<file path="config.mk">
export PLATFORM = ihp-sg13g2
export DESIGN_NAME = fetch_unit
export DESIGN_NICKNAME = d
export VERILOG_FILES = /design/src/rtl/fetch_unit.sv
export SDC_FILE = /design/constraint.sdc
export NUM_CORES = 1
export LEC_CHECK = 0
export BUFFER_PORTS_ARGS = -buffer_cell sg13g2_buf_2
export CAP_MARGIN = 10
export CORE_ASPECT_RATIO = 1.1
export CORE_UTILIZATION = 45
export DETAILED_ROUTE_END_ITERATION = 10
export HOLD_SLACK_MARGIN = 0.12
export PLACE_DENSITY = 0.84
export SETUP_SLACK_MARGIN = 0.2
export SYNTH_ARGS = -nofsm -noshare
export SYNTH_HDL_FRONTEND = slang
export SYNTH_SLANG_ARGS = --single-unit
export TNS_END_PERCENT = 10
</file>
<file path="constraint.sdc">
create_clock -name clk -period 1.8 [get_ports clk]
set_clock_uncertainty 0.2 [all_clocks]
set_input_delay 0.18 -clock clk [delete_from_list [all_inputs] [get_ports clk]]
set_output_delay 0.18 -clock clk [all_outputs]
set_load 0.02 [all_outputs]
</file>
<file path="src/rtl/fetch_unit.sv">
// rtl/fetch_unit.sv - PC/fetch stage feeding the decoder (optional trace: FETCH_TRACE_EN)
module fetch_unit #(
    parameter logic [31:0] RESET_PC   = 32'h0000_0000,
    parameter int          IMEM_BYTES = 128,
    parameter logic [31:0] END_MARKER = 32'hFFFF_FFFF
) (
    input  logic        clk,
    input  logic        rst_n,
    output logic [31:0] imem_addr,
    input  logic [31:0] imem_instr,
    input  logic        imem_last,
    input  logic        stall,
    input  logic        redirect_valid,
    input  logic [31:0] redirect_target,
    output logic [31:0] instr_out,
    output logic [31:0] instr_pc,
    output logic        instr_valid,
    output logic        halted,
    output logic        fault
);

    localparam logic [31:0] LAST_PC = 32'(IMEM_BYTES - 4);

    typedef enum logic [1:0] {
        S_START = 2'd0,
        S_RUN   = 2'd1,
        S_HALT  = 2'd2,
        S_FAULT = 2'd3
    } state_t;

    state_t      state_q, state_d;
    logic [31:0] pc_q, pc_d;
    logic [31:0] instr_q, instr_d;
    logic [31:0] ipc_q, ipc_d;
    logic        valid_q, valid_d;
    logic        target_bad;
    logic        end_seen;

    assign target_bad = (redirect_target[1:0] != 2'b00) || (redirect_target > LAST_PC);
    assign end_seen   = (imem_instr == END_MARKER) || imem_last;

    assign imem_addr   = pc_q;
    assign instr_out   = instr_q;
    assign instr_pc    = ipc_q;
    assign instr_valid = valid_q;
    assign halted      = (state_q == S_HALT);
    assign fault       = (state_q == S_FAULT);

    // State register; reset restarts through START so the first imem read can settle
    always_ff @(posedge clk or negedge rst_n) begin
        if (!rst_n) begin
            state_q <= S_START;
        end else begin
            state_q <= state_d;
        end
    end

    // Next-state and datapath selection: fault, redirect, stall, end-of-program, fetch
    always_comb begin
        state_d = state_q;
        pc_d    = pc_q;
        instr_d = instr_q;
        ipc_d   = ipc_q;
        valid_d = valid_q;
        case (state_q)
            S_START: begin
                valid_d = 1'b0;
                state_d = S_RUN;
            end
            S_RUN: begin
                if (redirect_valid && target_bad) begin
                    state_d = S_FAULT;
                    valid_d = 1'b0;
                end else if (redirect_valid) begin
                    // Redirect beats stall and end-of-program; the wrong-path word is squashed
                    pc_d    = redirect_target;
                    valid_d = 1'b0;
                end else if (stall) begin
                    valid_d = valid_q;
                end else if (end_seen) begin
                    state_d = S_HALT;
                    valid_d = 1'b0;
                end else begin
                    instr_d = imem_instr;
                    ipc_d   = pc_q;
                    valid_d = 1'b1;
                    pc_d    = pc_q + 32'd4;
                end
            end
            S_HALT, S_FAULT: begin
                valid_d = 1'b0;
            end
            default: begin
                state_d = S_START;
                valid_d = 1'b0;
            end
        endcase
    end

    // Datapath registers: pc and the instruction register presented to decode
    always_ff @(posedge clk or negedge rst_n) begin
        if (!rst_n) begin
            pc_q    <= RESET_PC;
            instr_q <= 32'd0;
            ipc_q   <= 32'd0;
            valid_q <= 1'b0;
        end else begin
            pc_q    <= pc_d;
            instr_q <= instr_d;
            ipc_q   <= ipc_d;
            valid_q <= valid_d;
        end
    end

`ifdef FETCH_TRACE_EN
    logic [31:0] fetch_count;
    logic        fetch_load;

    assign fetch_load = (state_q == S_RUN) && !redirect_valid && !stall && !end_seen;

    // Trace counter and log of each valid fetch and of the terminal transition
    always_ff @(posedge clk or negedge rst_n) begin
        if (!rst_n) begin
            fetch_count <= 32'd0;
        end else begin
            if (fetch_load) begin
                fetch_count <= fetch_count + 32'd1;
                $display("fetch pc=%h instr=%h", pc_q, imem_instr);
            end
            if ((state_q == S_RUN) && ((state_d == S_HALT) || (state_d == S_FAULT))) begin
                $display("fetch end count=%0d pc=%h", fetch_count, pc_q);
            end
        end
    end
`endif

endmodule

</file>
==> summary.txt, run 1 <==
Timing
  • Max-fanout violation count: 1
  • Slew Limit Fails: 0
  • Slew HR: between 80 and 90%
  • Count of final hold-check violations: 0
  • RSZ-0062 raised after global routing: yes
  • Fmax: ~630 MHz
  • Final worst path period need: approximately 1.6 ns
  • Total Neg Setup Slack: 0 ns
  • Finish-stage setup viols: 0
  • Hold WS: about 0.12 ns
  • Actual slew at the worst max-slew pin: 0.295 ns
  • Period utilization: 88.2%

Floorplanning
  • Area of the die: between 0.02 and 0.03 sq mm
  • Core area: 0.0180 sq mm
  • Taps Inserted: 0
  • Chip width: between 150 and 200 um
  • Die height: around 180 um
  • Initial core utilization: 45.9%
  • I/O pins: 168
  • FP Rows: 37

Power and ir drop
  • Comb pwr share: around 6.6%
  • Clock Power Share: approximately 37%
  • Sw frac: around 16%
  • Pwr per Cell Area: approximately 450 mW/mm^2
  • Leakage Power: around 480 nW
  • Max VDD drop: around 0.0085 V
  • Sequential power share: 56.4%
  • P_sw: 881 uW
  • Internal cell power: 4.58 mW

Drt
  • First DRT Iteration DRCs: 271
  • Mean routed wirelength per cell: a little under 30 um
  • Drc violations: 0
  • WL final: between 20 and 25 mm
  • Antenna-violating nets left: 0
  • Via density: between 6 and 7
  • Vias: 4350
  • First-pass DRT Iterations: 6

Final layout
  • Share of layout cells above drive strength 1: between 30 and 40%
  • Sequential Area: between 0.004 and 0.005 sq mm
  • Nets@finish: between 700 and 800
  • Synthesis-to-finish area growth: 45.6%
  • Area of the multi-input gates: roughly 0.0031 sq mm
  • ANT cells: 0
  • FILL cells: 805
  • Final core utilization: 66.8%

Yosys
  • Distinct cells, synth: 29
  • Yosys top cell area share: between 50% and 60%
  • Avg Synthesized Cell Area: around 20 sq um
  • YS warnings: 1
  • Commonest cells post-synth: 99 x dfrbpq_1, 53 x mux2_1, 51 x o21ai_1
  • Syn Inst Count: between 400 and 500
  • Sequential area share after synthesis: 58.7%
  • Post-synth net total: 480
  • #FFs+latches synth: 99
  • Cell Area, Synth: 0.00826 sq mm
  • Area contributors post-synth: dfrbpq_1 59%, mux2_1 12%, o21ai_1 5.6%
  • Synth Flop Type: dfrbpq_1
  • Leading area contributor after synthesis: dfrbpq_1
  • Count leader, synth: dfrbpq_1

Global routing
  • Number of global-route vias before repair: between 4000 and 5000
  • Initial antenna violation count: 0
  • Largest net degree at the start of global routing: 17
  • Metal2 Use GR: between 20% and 30%
  • GRT busiest layer: Metal2
  • Total track usage: 9.94%
  • Global routing usage on Metal3: roughly 14%
  • Global-route wire length before repair: around 32 mm
  • Gr ovfl total: 0
  • Metal4 usage: less than 1%

Status
  • Failing checks: max-fanout violations
  • Status: complete, but fails checks

Worst setup path
  • Crit path required time: between 1.5 and 2 ns
  • Critical path peak fanout: 6
  • Max incr delay on CP: 0.19 ns
  • Slowest CP cell: dfrbpq_2
  • Worst Setup End Kind: flip-flop
  • Crit-path cells: and4_2 > buf_1 > and3_1 > and2_1 > nand3_1 > nor4_1 > a21o_1
  • Critical path arrival: approximately 1.6 ns
  • Kind of critical path: reg2reg
  • Startpoint types: flip-flop

Clock network
  • CTS tree: done
  • Root buffer cell: buf_8
  • CTS max path bufs: 2
  • Worst skew pair latency: about 0.30 ns
  • Clk pin slew, worst setup/hold paths: ~0.030 ns
  • Number of buffers created by CTS: 17
  • H-tree lvl count: 4
  • Clock sinks: between 90 and 100

Flow run
  • # Max-Cap Violations: 0

Place
  • Routability cong.: about 0.63
  • IO Port Bufs: 167
  • Dpl hpwl: around 16 mm

Hold path
  • Worst Hold Class: reg2reg
-- state kept, by name, summed over array words and instances, names as in the netlist --
register     cells
state_q          2
instr_out       32
instr_pc        32
imem_addr       32
instr_valid      1
-- layout by cell type, fill, tap and decap left out, drive strengths merged, types with 7 or more instances in the layout --
| master | instances |
|---|---|
| a21o | 10 |
| a21oi | 28 |
| and2 | 10 |
| and4 | 7 |
| buf | 260 |
| dfrbpq | 99 |
| dlygate4sd3 | 57 |
| inv | 28 |
| mux2 | 54 |
| nand2 | 20 |
| nand2b | 7 |
| nand3 | 15 |
| nand3b | 8 |
| nand4 | 16 |
| nor2 | 17 |
| nor2b | 7 |
| nor3 | 8 |
| nor4 | 10 |
| o21ai | 51 |
-- final timing paths --
path,from,to,slack [ns],depth (start not counted)
min in group asynchronous,rst_n,instr_pc[15],0.28,2
setup / recovery,imem_addr[5],imem_addr[16],0.21,7
hold reg to reg,instr_pc[24],instr_pc[24],0.12,1
max in group asynchronous,rst_n,instr_pc[2],0.64,4
setup reg to reg,imem_addr[5],imem_addr[16],0.21,7
hold / removal,instr_pc[24],instr_pc[24],0.12,1
-- power groups by stage --
stage	combinational, mW	clock (mW)	sequential [mW]
floorplan	0.0650	0	3.14
global placement	0.273	0	3.11
detailed placement	0.282	0	3.11
CTS	0.356	2.05	3.08
global route	0.387	2.14	3.08
finish	0.359	2.02	3.08
-- cell type report --
| class | count | share of cell area [%] |
|---|---|---|
| inverters | 15 | 0.679 |
| clock inverters | 13 | 0.588 |
| flip-flops and latches | 99 | 40.5 |
| clock buffers | 17 | 6.23 |
| repair buffers | 300 | 25.9 |
| multi-input cells | 275 | 26.1 |
-- through the flow --
stage	area [sq um]	worst slack [ns]	std cells	total power [mW]
floorplan	8270	0.147	411	3.21
global placement	10100	0.0883	613	3.38
detailed placement	10100	0.0331	613	3.39
CTS	12000	0.173	712	5.48
global route	12000	0.115	719	5.61
finish	12000	0.213	719	5.46
-- timing repair --
action                     CTS  global route
setup endpoints to repair   13            33
setup buffers               12             7
cloned                       0             0
hold endpoints to repair    67             0
hold buffers                57             0
resized for setup            3             4
pin swaps                    5             7
-- cells by family (layout without fill, tap and decap cells) --
logic type	after synthesis	count (layout)	synth area share, %
AO/OA/AOI/OAI	92	92	10.7
flip-flops	99	99	58.7
multiplexers	54	54	11.9
AND/OR/NAND/NOR	129	129	15.4
buffers and inverters	37	345	3.36
-- worst max-delay path: cells and delay by family (launching register included) --
| kind | cells | cell delay (ns) |
|---|---|---|
| AOI/OAI and AO/OA | 1 | 0.11 |
| buffers and inverters | 1 | 0.11 |
| and+or+nand+nor | 5 | 0.87 |
| DFF | 1 | 0.19 |
-- layer usage --
| metal | vias up | routed length, um |
|---|---|---|
| Metal5 | - | 0 |
| Metal4 | 0 | 866 |
| Metal3 | 139 | 9170 |
| Metal2 | 2043 | 11400 |
| Metal1 | 2168 | - |
Power figures use the tool's default switching activity.
==> run 2: changes to the inputs <==
--- a/config.mk
+++ b/config.mk
@@ -11,7 +11,7 @@
 export CORE_UTILIZATION = 45
 export DETAILED_ROUTE_END_ITERATION = 10
 export HOLD_SLACK_MARGIN = 0.12
-export PLACE_DENSITY = 0.84
+export PLACE_DENSITY = 0.72
 export SETUP_SLACK_MARGIN = 0.2
 export SYNTH_ARGS = -nofsm -noshare
 export SYNTH_HDL_FRONTEND = slang
==> run 2 against run 1 <==
Count of clock-buffer cells in the layout rose by 2. Combinational power fell by 1%. Largest cell class unchanged. Sequential power barely moved. Die area did not move. Highest routed layer is now Metal5. Core utilization fell by 0.050 points. Final area barely moved. The run still ends with max-fanout violations unresolved. Final cell count fell by 0.28%. Via count fell by 0.92%. Flip-flop and latch count did not move.
==> summary.txt, run 2 (synthesis results as in run 1) <==
Status
  • Status: complete, but fails checks
  • Failing checks: max-fanout violations

Power and ir drop
  • Max VDD drop: 0.00772 V
  • Leakage Power: just under 500 nW
  • Sw frac: 16.3%
  • Pwr per Cell Area: 456 mW/mm^2
  • P_sw: a little under 900 uW
  • Internal cell power: approximately 4.6 mW
  • Sequential power share: between 50% and 60%
  • Clock Power Share: a little under two fifths
  • Comb pwr share: 6.5%

Timing
  • Slew HR: between 80% and 90%
  • Total Neg Setup Slack: 0 ns
  • Fmax: 611 MHz
  • Finish-stage setup viols: 0
  • RSZ-0062 raised after global routing: yes
  • Final worst path period need: between 1.5 and 2 ns
  • Max-fanout violation count: 1
  • Actual slew at the worst max-slew pin: about 0.29 ns
  • Period utilization: between 90% and 100%
  • Slew Limit Fails: 0
  • Count of final hold-check violations: 0

Clock network
  • Root buffer cell: buf_8
  • Number of buffers created by CTS: 17
  • Clock sinks: just under 100
  • CTS tree: done
  • H-tree lvl count: 4
  • Worst skew pair latency: 0.30 ns
  • Clk pin slew, worst setup/hold paths: 0.03 ns
  • CTS max path bufs: 2

Global routing
  • Gr ovfl total: 0
  • Total track usage: under 10%
  • Number of global-route vias before repair: around 4400
  • Global-route wire length before repair: around 32 mm
  • Largest net degree at the start of global routing: 17
  • Initial antenna violation count: 0

Worst setup path
  • Critical path peak fanout: 3
  • Kind of critical path: in2reg
  • Crit path buf inv count: 3
  • R2R Path Start: imem_addr[11]
  • Critical Path Start: imem_instr[31]
  • Critical path arrival: about 1.6 ns
  • Crit-path cells: buf_2 > nand4_1 > nor4_2 > buf_1 > a21oi_1 > nor3_1 > dlygate4sd3_1 > nand2b_1 > a21o_1
  • Slowest CP cell: dlygate4sd3_1
  • Startpoint types: primary input
  • Max incr delay on CP: about 0.42 ns
  • Crit path required time: 1.78 ns
  • Worst Setup End Kind: flip-flop
  • CP top delay family: buffers and inverters

Drt
  • WL final: ~21 mm
  • First-pass DRT Iterations: 4
  • Vias: around 4300
  • Via density: 6.01
  • Mean routed wirelength per cell: ~30 um
  • Drc violations: 0
  • Antenna-violating nets left: 0
  • First DRT Iteration DRCs: 217

Floorplanning
  • Core area: ~0.018 sq mm
  • FP Rows: 37
  • I/O pins: 168
  • Initial core utilization: 45.9%
  • Die height: 177 um
  • Chip width: roughly 160 um
  • Area of the die: approximately 0.029 sq mm
  • Taps Inserted: 0

Final layout
  • Share of layout cells above drive strength 1: between 30% and 40%
  • Most frequent cells in the layout: 178 x buf_2, 89 x dfrbpq_1, 59 x dlygate4sd3_1
  • ANT cells: 0
  • Nets@finish: about 770
  • Most common cell after layout, fill and taps aside: buf_2
  • Synthesis-to-finish area growth: 45.5%
  • Layout Cells excl Fill: 717

Place
  • Placed cells: 610
  • Dpl hpwl: roughly 16 mm
  • IO Port Bufs: approximately 170
  • Routability cong.: ~0.61

Flow run
  • # Max-Cap Violations: 0

Hold path
  • Worst Hold Class: in2reg
  • Hold path start: redirect_target[17]
-- run 2: layout make-up --
cell class              instances  area, sq um
clock buffers                  19          764
inverters                      15         81.6
flip-flops and latches         99         4870
clock inverters                13         70.8
multi-input cells             275         3160
repair buffers                296         3080
fillers                       815         5970
-- run 2: routing by layer --
metal,up-vias,GRT usage [%],wire length (um)
Metal4,2,0,484
Metal3,98,15.5,9630
Metal1,2168,-,-
Metal5,-,0,4
Metal2,2042,24.3,11000
-- run 2: final timing paths --
check                           endpoint  slack (ns)  cells past startpoint
max                           state_q[0]        0.16                      9
min                         imem_addr[1]        0.11                      6
min reg2reg                 instr_pc[24]        0.12                      1
max in group asynchronous  instr_out[18]        0.59                      4
min in group asynchronous   instr_pc[14]        0.29                      2
max reg2reg                imem_addr[29]        0.17                      7
-- run 2: power by group through the flow --
| stage | Clock [mW] | Sequential, mW | Combinational (mW) |
|---|---|---|---|
| 2_1_floorplan | 0 | 3.14 | 0.0650 |
| 3_3_place_gp | 0 | 3.11 | 0.268 |
| 3_5_place_dp | 0 | 3.11 | 0.276 |
| 4_1_cts | 2.06 | 3.08 | 0.350 |
| 5_1_grt | 2.14 | 3.09 | 0.380 |
| 6_report | 2.05 | 3.08 | 0.355 |
-- run 2: what timing repair did --
item	in CTS	in global routing
setup buffers	12	4
setup endpoints to repair	17	72
hold endpoints to repair	72	1
hold buffers	58	1
gates resized for setup	1	14
pin swaps	6	9
-- run 2: stage by stage --
step           hold WS, ns  cell area [sq um]  util, %  worst slack (ns)  power [mW]
2_1_floorplan       0.0770               8270        -             0.147        3.21
3_3_place_gp        0.0736              10000     55.8            0.0960        3.38
3_5_place_dp        0.0815              10000     55.8           0.00600        3.39
4_1_cts             0.0900              11900     66.2             0.142        5.49
5_1_grt              0.124              12000     66.8            0.0974        5.61
6_report             0.106              12000     66.8             0.162        5.48
-- run 2: worst min-delay path, delay by kind of cell --
kind / cells / cell delay [ns]
and+or+nand+nor: 4 / 0.21
buffers and inverters: 2 / 0.14
